## config.mk

```make
export PLATFORM = asap7
export DESIGN_NAME = clock_sequencer
export DESIGN_NICKNAME = d
export VERILOG_FILES = /design/src/rtl/clock_sequencer_pkg.sv /design/src/rtl/clock_sequencer_debouncer.sv /design/src/rtl/clock_sequencer.sv
export SDC_FILE = /design/constraint.sdc
export NUM_CORES = 1
export LEC_CHECK = 0
export BUFFER_PORTS_ARGS = -buffer_cell BUFx2_ASAP7_75t_R
export CELL_PAD_IN_SITES_DETAIL_PLACEMENT = 0
export CELL_PAD_IN_SITES_GLOBAL_PLACEMENT = 1
export CORE_MARGIN = 1
export CORE_UTILIZATION = 45
export CORNER = BC
export DETAILED_ROUTE_END_ITERATION = 10
export HOLD_SLACK_MARGIN = 3.0
export PLACE_DENSITY_LB_ADDON = 0.1
export SLEW_MARGIN = 20
export SYNTH_ARGS = -nofsm -noshare
export SYNTH_HDL_FRONTEND = slang
export SYNTH_SLANG_ARGS = --single-unit
export TNS_END_PERCENT = 10
```

## constraint.sdc

```tcl
# times in ps, capacitances in fF
create_clock -name C -period 250 [get_ports C]
set_input_delay 12.5 -clock C [delete_from_list [all_inputs] [get_ports C]]
set_output_delay 12.5 -clock C [all_outputs]
set_load 0.5 [all_outputs]
```

## src/rtl/clock_sequencer_pkg.sv

```systemverilog
// Shared constants for the CPU clock sequencer: FSM state encoding and Mode values.
// Latency: n/a (constants only).
// Backpressure: n/a.
package clock_sequencer_pkg;

    // FSM state encoding, kept as plain 3-bit constants for compatibility with older tooling
    localparam logic [2:0] RUN_LOW   = 3'd0;
    localparam logic [2:0] RUN_HIGH  = 3'd1;
    localparam logic [2:0] STEP_WAIT = 3'd2;
    localparam logic [2:0] STEP_HIGH = 3'd3;
    localparam logic [2:0] HALTED    = 3'd4;

    // Mode input values
    localparam logic MODE_AUTO   = 1'b0;
    localparam logic MODE_MANUAL = 1'b1;

endpackage

```

## src/rtl/clock_sequencer_debouncer.sv

```systemverilog
// Synchronises and debounces the raw Step pushbutton; emits a one-cycle Press on each accepted 0->1.
// Latency: Level changes DEBOUNCE_CYCLES+2 cycles after a clean input edge; Press coincides with Level rising.
// Backpressure: none; Press is a pulse and is lost if the consumer is not listening that cycle.
//
// Ports:
//   C      master clock (posedge)
//   Reset  synchronous active-high reset; clears synchroniser, counter, Level and Press
//   In     raw asynchronous pushbutton input
//   Level  debounced level
//   Press  one-cycle pulse when Level goes 0->1
module clock_sequencer_debouncer #(
    parameter int DEBOUNCE_CYCLES = 8
) (
    input  logic C,
    input  logic Reset,
    input  logic In,
    output logic Level,
    output logic Press
);

    // Counter only needs to reach DEBOUNCE_CYCLES-1; the flip happens on the cycle that would hit DEBOUNCE_CYCLES.
    localparam int CW = (DEBOUNCE_CYCLES > 1) ? $clog2(DEBOUNCE_CYCLES) : 1;
    localparam logic [CW-1:0] LAST = CW'(DEBOUNCE_CYCLES - 1);

    logic          sync1;
    logic          sync2;
    logic [CW-1:0] cnt;

    always_ff @(posedge C) begin
        if (Reset) begin
            sync1 <= 1'b0;
            sync2 <= 1'b0;
            cnt   <= '0;
            Level <= 1'b0;
            Press <= 1'b0;
        end else begin
            sync1 <= In;
            sync2 <= sync1;
            Press <= 1'b0;
            if (sync2 == Level) begin
                // Any cycle agreeing with the current level restarts the stability run.
                cnt <= '0;
            end else if (cnt == LAST) begin
                cnt   <= '0;
                Level <= sync2;
                Press <= sync2;
            end else begin
                cnt <= cnt + 1'b1;
            end
        end
    end

endmodule

```

## src/rtl/clock_sequencer.sv

```systemverilog
// CPU clock generator: free-running divided clock, debounced single-step, or latched halt.
// Latency: each Q phase lasts Divisor+1 C cycles; a clean Step press raises Q on the (DEBOUNCE_CYCLES+3)th sampling edge.
// Backpressure: none; Halt and Mode are deferred until a high phase completes, presses during a high phase are dropped.
//
// Ports:
//   C        master clock (posedge)
//   Reset    synchronous active-high reset
//   Mode     0 = auto free-run, 1 = manual single-step
//   Step     raw bouncing pushbutton (asynchronous)
//   Halt     CPU HLT line, synchronous to C
//   Divisor  phase length minus one
//   Q/notQ   CPU clock level and its complement
//   Tick     one-cycle pulse in the first cycle Q reads 1
//   Halted   high while latched in the halt state
module clock_sequencer
    import clock_sequencer_pkg::*;
#(
    parameter int   DIVIDER_WIDTH   = 16,
    parameter int   DEBOUNCE_CYCLES = 8,
    parameter logic Default         = 1'b0
) (
    input  logic                     C,
    input  logic                     Reset,
    input  logic                     Mode,
    input  logic                     Step,
    input  logic                     Halt,
    input  logic [DIVIDER_WIDTH-1:0] Divisor,
    output logic                     Q,
    output logic                     notQ,
    output logic                     Tick,
    output logic                     Halted
);

    logic [2:0]               state;
    logic [2:0]               state_nxt;
    logic [DIVIDER_WIDTH-1:0] cnt;
    logic [DIVIDER_WIDTH-1:0] cnt_nxt;
    logic                     q_r;
    logic                     q_nxt;
    logic                     tick_r;
    logic                     tick_nxt;
    logic                     phase_end;
    logic                     step_level;
    logic                     step_press;

    clock_sequencer_debouncer #(
        .DEBOUNCE_CYCLES(DEBOUNCE_CYCLES)
    ) u_debouncer (
        .C    (C),
        .Reset(Reset),
        .In   (Step),
        .Level(step_level),
        .Press(step_press)
    );

    // Compared against the live Divisor so lowering it mid-phase cuts the phase short on the next edge.
    assign phase_end = (cnt >= Divisor);

    always_comb begin
        state_nxt = state;
        cnt_nxt   = cnt;
        q_nxt     = q_r;
        tick_nxt  = 1'b0;
        case (state)
            RUN_LOW: begin
                if (Halt) begin
                    state_nxt = HALTED;
                    cnt_nxt   = '0;
                end else if (Mode == MODE_MANUAL) begin
                    state_nxt = STEP_WAIT;
                    cnt_nxt   = '0;
                end else if (phase_end) begin
                    state_nxt = RUN_HIGH;
                    cnt_nxt   = '0;
                    q_nxt     = 1'b1;
                    tick_nxt  = 1'b1;
                end else begin
                    cnt_nxt = cnt + 1'b1;
                end
            end
            RUN_HIGH, STEP_HIGH: begin
                // High phases always run to completion so the CPU never sees a runt pulse.
                if (phase_end) begin
                    cnt_nxt = '0;
                    q_nxt   = 1'b0;
                    if (Halt) begin
                        state_nxt = HALTED;
                    end else if (Mode == MODE_MANUAL) begin
                        state_nxt = STEP_WAIT;
                    end else begin
                        state_nxt = RUN_LOW;
                    end
                end else begin
                    cnt_nxt = cnt + 1'b1;
                end
            end
            STEP_WAIT: begin
                cnt_nxt = '0;
                if (Halt) begin
                    state_nxt = HALTED;
                end else if (Mode == MODE_AUTO) begin
                    state_nxt = RUN_LOW;
                end else if (step_press && step_level) begin
                    state_nxt = STEP_HIGH;
                    q_nxt     = 1'b1;
                    tick_nxt  = 1'b1;
                end
            end
            HALTED: begin
                // Sticky until Reset.
                cnt_nxt = '0;
                q_nxt   = 1'b0;
            end
            default: begin
                state_nxt = RUN_LOW;
                cnt_nxt   = '0;
                q_nxt     = 1'b0;
            end
        endcase
    end

    always_ff @(posedge C) begin
        if (Reset) begin
            state  <= (Mode == MODE_MANUAL) ? STEP_WAIT : RUN_LOW;
            cnt    <= '0;
            q_r    <= Default;
            tick_r <= 1'b0;
        end else begin
            state  <= state_nxt;
            cnt    <= cnt_nxt;
            q_r    <= q_nxt;
            tick_r <= tick_nxt;
        end
    end

    assign Q      = q_r;
    assign notQ   = ~q_r;
    assign Tick   = tick_r;
    assign Halted = (state == HALTED);

endmodule
```

# Yosys cells after proc, flatten, opt, wreduce, memory -nomap -nowiden
# Index checks and enable logic that the tools add are counted.
word_totals:
  reg_bits: 28
  inputBits: 21
  elab_cells: 70
classes:
  n_bitwise: 3
  n_eq_ne: 17
  n_reduce_logical: 8
  n_addsub: 2
  order_cmp: 1
  mux: 30
ops:
  columns: ["cell", "n"]
  rows:
  - ["16-bit two-way mux", 3]
  - ["16-bit one-hot mux with 2 select lines", 1]
  - ["3-bit two-way mux", 9]
  - ["16-bit by 1-bit adder with 16-bit output, second input constant", 1]
  - ["16-bit >= comparator", 1]
  - ["2-bit != test, second input constant", 8]
  - ["1-bit two-way mux", 13]
  - ["3-bit one-hot mux with 4 select lines", 1]
  - ["5-bit != test, second input constant", 2]
  - ["7-bit AND reduction", 1]
  - ["3-bit by 2-bit equality test with 1-bit output, second input constant", 2]
  - ["3-bit equality test, second input constant", 2]
  - ["3-bit OR reduction", 2]
  - ["4-bit AND reduction", 1]
  - ["3-bit by 1-bit adder with 3-bit output, second input constant", 1]
  - ["3-bit by 1-bit equality test with 1-bit output, second input constant", 1]
  - ["3-bit zero test", 1]
  - ["3-bit != test, second input constant", 1]
  - ["1-bit NOT", 3]
  - ["1-bit one-hot mux with 3 select lines", 1]
  - ["2-bit two-way mux", 1]
  - ["1-bit one-hot mux with 2 select lines", 1]
  - ["2-bit AND reduction", 1]
  - ["2-bit OR reduction", 1]
  - ["other kinds (2)", 2]

# Logic depth before layout (Yosys ltp)
# Gate-level depths: netlist (run 1).
depth:
  word_depth: 6
  depth_mapped: 8

# Hierarchy
# A second synthesis (run 1) with hierarchy kept.
unflattened:
  cells_unflattened: 162
  hier_area_um2: 22.045
by_module_without_submodules:
  columns: ["module", "seq_area_each_um2", "area_per_inst_um2", "instances", "cells_per_inst"]
  rows:
  - ["clock_sequencer", 6.124, 17.933, 1, 136]
  - ["clock_sequencer_debouncer", 2.041, 4.112, 1, 26]

# Worst setup path before layout (run 1)
# OpenSTA, ideal clock, no wires.
synth_timing:
  path_type: "flip-flop to flip-flop"
  startpoint: "register cnt[13]"
  endpoint: "register cnt[14]"
  path_slack_ps: 30.2
  stages_incl_launch_ff: 9
  arrival_ps: 213.6
  setup_time_ps: 6.2
  n_path_buf: 2
  synth_period_minus_slack_ps: 219.8
  cell_sequence: "DFFHQNx1 AND2x2 OR5x1 OR4x1 OR4x1 BUFx6f AND2x4 BUFx6f AND2x2"
synth_between:
  elab_chain_len: 5
synth_lines:
  columns: ["item", "line", "text"]
  rows:
  - ["start: declaration", "clock_sequencer.sv:36", "logic [DIVIDER_WIDTH-1:0] cnt;"]
  - ["start signal: assignment", "clock_sequencer.sv:130", "cnt <= cnt_nxt;"]
  - ["16-bit by 1-bit adder with 16-bit output / 16-bit >= comparator (equally long branches)", "clock_sequencer.sv:78, clock_sequencer.sv:94, clock_sequencer.sv:57", null]
  - ["16-bit two-way mux (*)", "clock_sequencer.sv:72, clock_sequencer.sv:83", null]
  - ["16-bit two-way mux", "clock_sequencer.sv:69", "end else if (Mode == MODE_MANUAL) begin"]
  - ["16-bit two-way mux", "clock_sequencer.sv:66", "if (Halt) begin"]
  - ["16-bit one-hot mux with 2 select lines (*)", "clock_sequencer.sv:64", "case (state)"]
# Every way passes the cells marked *; elsewhere a longest branch is shown, timed or not.
# A chain may end at the register's enable or synchronous reset.

# Final worst setup path (run 1)
layout_timing:
  startpoint: "register cnt[13]"
  endpoint: "register q_r, in the netlist Q"
layout_between:
  elab_chain_len: 3
layout_lines:
  columns: ["item", "line", "text"]
  rows:
  - ["16-bit >= comparator (*)", "clock_sequencer.sv:57", "assign phase_end = (cnt >= Divisor);"]
  - ["2-bit != test (no line)", null, null]
  - ["7-bit AND reduction (no line) (*)", null, null]
  - ["end signal: assignment", "clock_sequencer.sv:126", "q_r <= Default;"]
  - ["end signal: assignment", "clock_sequencer.sv:131", "q_r <= q_nxt;"]
  - ["end: declaration", "clock_sequencer.sv:38", "logic q_r;"]
# Marks and branches as above.

==> flow_summary.ini, run 1 <==
[run_status]
run_status = finished clean

[cells_and_area]
drive_above_1_share_pct = 40.7
area_growth_pct = 15.9
n_antenna_cell = 0
finish.utilization_pct = 55.4
register_area_sq_um = 8.16
nets = 226
final_common_cell = BUFx2
fillers = 259
multiInputGateArea_sq_um = 13.4
final_cell_mix = BUFx2, DFFHQNx1, AND3x1

[timing]
setup_viol = 0
finalSetupTns_ps = 0
final-hold-violation-count = 0
fin_crit_ps = 233
relSlewSlack_pct = 83.2
rsz0062_at_grt = false
slew_viol_final = 0
worst_slew_pin_slew_ps = 53.6
worst_clock_skew_ps = 4.19
fmax_mhz = 4300
fin_crit_sh_pct = 93.0
whs_ps = 5.25

[run]
drv_cap = 0

[clock_network]
tritoncts = done
cts.root.buffer_cell = BUFx2
htree_levels = 1
clk_pin_slew_ps = 36
clkLatencyLatePin_ps = 39
postCtsSetupBuffers = 0
cts_buffers = 3
clock-sinks = 28
ctsLongestPathBuffers = 2

[grt]
grt_pass1_vias = 1546
track_usage_pct = 5.86
grt_first_pass_wirelength_um = 612
grt-ovfl-total = 0
grt_max_degree = 17

[pwr]
irDropWorstVdd_uv = 3780
p_per_area_nw_per_um2 = 11700
p_leak_nw = 16.5

[logic_synthesis]
synth_area_leaders = DFFHQNx1, AND3x1, NAND2x1
postSynthCellCount = 173
synthArstFlopShare_pct = 0
ys_seq_area_share_pct = 36.0
ys_warn_count = 1
yosysUniqueCellTypes = 33
synth_top_area_cell = DFFHQNx1
syn_area_sq_um = 22.7
postSynthAreaPerCell_sq_um = 0.131
synth_ff_type = DFFHQNx1
yosysTopAreaCellShare_pct = 36.0
synthesis.nets = 194
ys_ff_latch = 28

[detailed_routing]
drtPass1Iterations = 3
drc = 0
ant_nets = 0
routed_wl_um = 363
via_per_inst = 6.10
drt_iter0_markers = 18
wl_per_cell_um = 1.43
vias = 1549

[die]
die_w_um = 9.10
die_area_sq_um = 82.7
rows = 25
io_pins = 25
die_y_um = 9.10
core_sq_um = 47.4
initial_core_util_pct = 47.8

[placed_design]
place_congestion = 0.530
io_buffers = 24
hpwl_um = 292

[setup_path]
arrival_ps = 265
path_class = reg -> reg
worstSetupStartpointType = flop
cp-end-kind = flop
worstReg2RegStart = cnt[13]$_SDFF_PP0_
critical_path.startpoint = cnt[13]$_SDFF_PP0_
cp.required_ps = 282
crit_fanout = 9

[worst_hold_path]
min-delay-start = Step
worstHoldPathType = in -> reg
## power by group
part           internal (W)  leakage (nW)  switching [W]  total (W)
Combinational     0.0000306          11.8      0.0000260  0.0000567
Sequential         0.000174          4.60     0.00000596   0.000180
Clock             0.0000190         0.179      0.0000527  0.0000717
## cell type report
| cell class | count | share of cell area, % |
|---|---|---|
| well taps | 50 | 5.55 |
| clock buffers | 3 | 0.833 |
| inverters | 14 | 2.33 |
| flip-flops and latches | 28 | 31.1 |
| multi-input cells | 126 | 50.9 |
| clock inverters | 1 | 0.278 |
| repair buffers | 32 | 8.99 |
## logic make-up after synthesis
kind of cell / share of synthesized area [%]
flops: 36.0
simple gates: 34.6
fa+ha+maj: 2.32
buf+inv: 4.95
compound gates: 14.2
xor+xnor: 7.92
## registers in the layout, indices dropped and copies added (netlist names)
| register | cells |
|---|---|
| u_debouncer.Level | 1 |
| Q | 1 |
| Tick | 1 |
| cnt | 16 |
| u_debouncer.cnt | 3 |
| u_debouncer.Press | 1 |
| u_debouncer.sync1 | 1 |
| state | 3 |
| u_debouncer.sync2 | 1 |
## metrics by stage
stage                     setup WS (ps)  total power [W]  cells  instance area, sq um
after CTS                          16.7         0.000310    254                  26.3
after global routing               9.63         0.000318    254                  26.3
final                              17.4         0.000308    254                  26.3
after global placement             19.9         0.000240    244                  25.5
after detailed placement           16.5         0.000241    244                  25.5
after floorplan                    30.2         0.000227    173                  22.7
## synthesized netlist by cell type (2+ instances only)
library cell	instances
DFFHQNx1	28
AND3x1	20
NAND2x1	18
INVx1	14
AND2x2	10
OR2x2	9
AO21x1	7
OR4x1	7
NOR2x1	6
OR3x1	6
XNOR2x2	5
MAJx2	4
OA211x2	4
OA22x2	4
XOR2x2	4
BUFx2	3
OR5x1	3
AND4x1	2
AOI21x1	2
BUFx6f	2
OAI21x1	2
XNOR2x1	2
## worst max-delay path: stages, from the launching register on
cell and delay [ps]:
DFFHQNx1 54, AND2x2 24, OR5x1 34, OR4x1 25, OR4x1 47, NAND2x1 22, AO32x1 20
## worst paths after layout
check                                                    end  slack [ps]  depth (start not counted)
worst max-delay path                          Q$_SDFFE_PP0P_          17                          6
worst min-delay path            u_debouncer.sync1$_SDFF_PP0_           5                          4
worst max register to register                Q$_SDFFE_PP0P_          17                          6
worst min register to register  u_debouncer.sync2$_SDFF_PP0_          35                          1
## timing repair
action                    in CTS  in global routing
hold endpoints to repair       7                  0
hold buffers                   6                  0
resized for setup              0                  0
## routing by layer
layer,up-vias,GRT usage (%),wire (um)
M1,664,-,-
M4,12,2.59,22
M6,0,0,0
M3,59,11.4,169
M2,814,13.0,159
M5,0,1.46,11
M7,-,0,0
No activity file was read; power rests on OpenSTA's default activity.
==> run 2, diff against run 1 <==
--- a/config.mk
+++ b/config.mk
@@ -5,11 +5,13 @@
 export SDC_FILE = /design/constraint.sdc
 export NUM_CORES = 1
 export LEC_CHECK = 0
+export ABC_AREA = 1
+export ABC_CLOCK_PERIOD_IN_PS = 250
 export BUFFER_PORTS_ARGS = -buffer_cell BUFx2_ASAP7_75t_R
 export CELL_PAD_IN_SITES_DETAIL_PLACEMENT = 0
 export CELL_PAD_IN_SITES_GLOBAL_PLACEMENT = 1
 export CORE_MARGIN = 1
-export CORE_UTILIZATION = 45
+export CORE_UTILIZATION = 47
 export CORNER = BC
 export DETAILED_ROUTE_END_ITERATION = 10
 export HOLD_SLACK_MARGIN = 3.0
==> flow_summary.ini, run 2 <==
[run_status]
run_status = finished clean

[setup_path]
worstSetupStartpointType = flop
cp-end-kind = flop
worst_path_dominant_cell_family = simple AND/OR/NAND/NOR gates
cp.depth = 8
path_buf_inv = 1
crit_chain = NAND2x1 > NOR2x1 > AND3x1 > AO21x1 > NAND3x2 > INVx5 > NAND2x2 > NOR3x1
crit_fanout = 11
path_class = reg -> reg
r2r_cells = 8
reg2reg_setup_slack_ps = 18
cpPeakStageDelay_ps = 51
cp_slowest_cell = DFFHQNx1
cp.required_ps = 286
arrival_ps = 268

[run]
drv_cap = 0

[grt]
grt-ovfl-total = 0
grt_max_degree = 17
track_usage_pct = 5.70
grt_pass1_vias = 2048
grt_first_pass_wirelength_um = 824

[detailed_routing]
drt_iter0_markers = 25
dr_wl_m4_um = 19
ant_nets = 0
drc = 0
via_per_inst = 5.49
drtPass1Iterations = 3
wl_m2_um = 200
vias = 1986
m3WireLength_um = 222
wl_per_cell_um = 1.27
routed_wl_um = 459

[die]
initial_core_util_pct = 48.9
die_w_um = 10.4
die_y_um = 10.4
io_pins = 25
die_area_sq_um = 108
core_sq_um = 67.8
rows = 30

[logic_synthesis]
ys_warn_count = 1
netlist_top_cells_count = INVx1, NOR2x1, DFFHQNx1
ys_seq_area_share_pct = 24.6
postSynthCellCount = 269
synthesis.nets = 290
postSynthAreaPerCell_sq_um = 0.123
yosysUniqueCellTypes = 33
synth_top_area_cell = DFFHQNx1
synthArstFlopShare_pct = 0
syn_area_sq_um = 33.2
synth_ff_type = DFFHQNx1
yosysMostFrequentCell = INVx1
synth_area_leaders = DFFHQNx1, NOR2x1, NAND2x1
ys_ff_latch = 28
yosysTopAreaCellShare_pct = 24.6

[clock_network]
tritoncts = done
cts.root.buffer_cell = BUFx2
post_cts_resized = 0
clk_pin_slew_ps = 37
cts_buffers = 3
ctsLongestPathBuffers = 2
htree_levels = 1
clkLatencyLatePin_ps = 39
clock-sinks = 28

[timing]
worst_slew_pin_slew_ps = 84.3
finalSetupTns_ps = 0
slew_viol_final = 0
setup_viol = 0
final-hold-violation-count = 0
fin_crit_ps = 232
rsz0062_at_grt = false
fmax_mhz = 4310
fin_crit_sh_pct = 92.8
worst_clock_skew_ps = 3.67
relSlewSlack_pct = 73.7

[worst_hold_path]
worstHoldPathCells = 4
worstHoldPathType = in -> reg

[placed_design]
dpl_cell_area_sq_um = 36.1
place_congestion = 0.517
hpwl_um = 395
io_buffers = 24
placed_cells = 351

[cells_and_area]
finish.utilization_pct = 54.4
final_cell_mix = INVx1, NOR2x1, BUFx2
final_cell_area_sq_um = 36.9
nets = 324
area_growth_pct = 11.3
regMostFlops = cnt
final_cells = 362
largest_reg_flops = 16
n_antenna_cell = 0
top_regs = cnt: 16 flops, state: 3 flops, u_debouncer.cnt: 3 flops
final_common_cell = INVx1
drive_above_1_share_pct = 37.4

[pwr]
p_leak_nw = 23.0
p_total_w = 0.000366
irDropWorstVdd_uv = 3430
p_per_area_nw_per_um2 = 9920
-- run 2: cell count changes after synthesis, moves of 12 or more --
cell / previous run / this run
INVx1: 14 / 44
NOR2x1: 6 / 34
NOR2x2: 0 / 13
OAI21x1: 2 / 15
AND3x1: 20 / 8
AOI21x1: 2 / 14
-- run 2: tightest hold or removal path: cells and delay by family --
| family | cells | cell delay (ps) |
|---|---|---|
| simple gates | 1 | 13 |
| buf+inv | 3 | 34 |
-- run 2: cells by family after synthesis --
family,count (synthesis),share of synthesized area (%)
buf+inv,54,9.49
simple gates,115,37.8
xor+xnor,24,11.8
flops,28,24.6
compound gates,48,16.3
-- run 2: per-stage QoR --
step | setup WS [ps] | hold slack [ps]
after floorplan | 39.9 | 14.7
after global placement | 17.7 | 26.5
after detailed placement | 16.0 | 26.6
after CTS | 18.7 | 4.24
after global routing | 7.46 | 3.10
final | 18.1 | 5.79
-- run 2: routing by layer --
| layer | vias up | track usage (%) | part of all wire, % |
|---|---|---|---|
| M6 | 0 | 0 | 0 |
| M2 | 1031 | 12.9 | 44 |
| M3 | 47 | 11.5 | 48 |
| M1 | 892 | - | - |
| M7 | - | 0 | 0 |
| M5 | 0 | 2.04 | 3.5 |
| M4 | 16 | 1.15 | 4.1 |
-- run 2: path summary, 6_finish.rpt --
path,startpoint,endpoint
setup / recovery,state[0]$_SDFFCE_PP0P_,cnt[10]$_SDFF_PP0_
hold / removal,Step,u_debouncer.sync1$_SDFF_PP0_
setup reg to reg,state[0]$_SDFFCE_PP0P_,cnt[10]$_SDFF_PP0_
hold reg to reg,u_debouncer.sync1$_SDFF_PP0_,u_debouncer.sync2$_SDFF_PP0_
-- run 2: layout make-up --
class | count | area, sq um
inverters | 47 | 2.14
multi-input cells | 187 | 21.9
well taps | 60 | 1.75
flip-flops and latches | 28 | 8.16
clock buffers | 3 | 0.219
clock inverters | 1 | 0.0729
repair buffers | 36 | 2.70
fillers | 376 | 30.9
-- run 2: power by group --
part / internal, W / switching, W
logic: 0.0000474 / 0.0000650
registers: 0.000176 / 0.00000483
clock network: 0.0000191 / 0.0000537
total: 0.000242 / 0.000124
-- run 2: timing repair --
item                                   CTS  global route
hold buffers                             7             0
endpoints found under the hold margin    6             0
setup buffers                            0             0
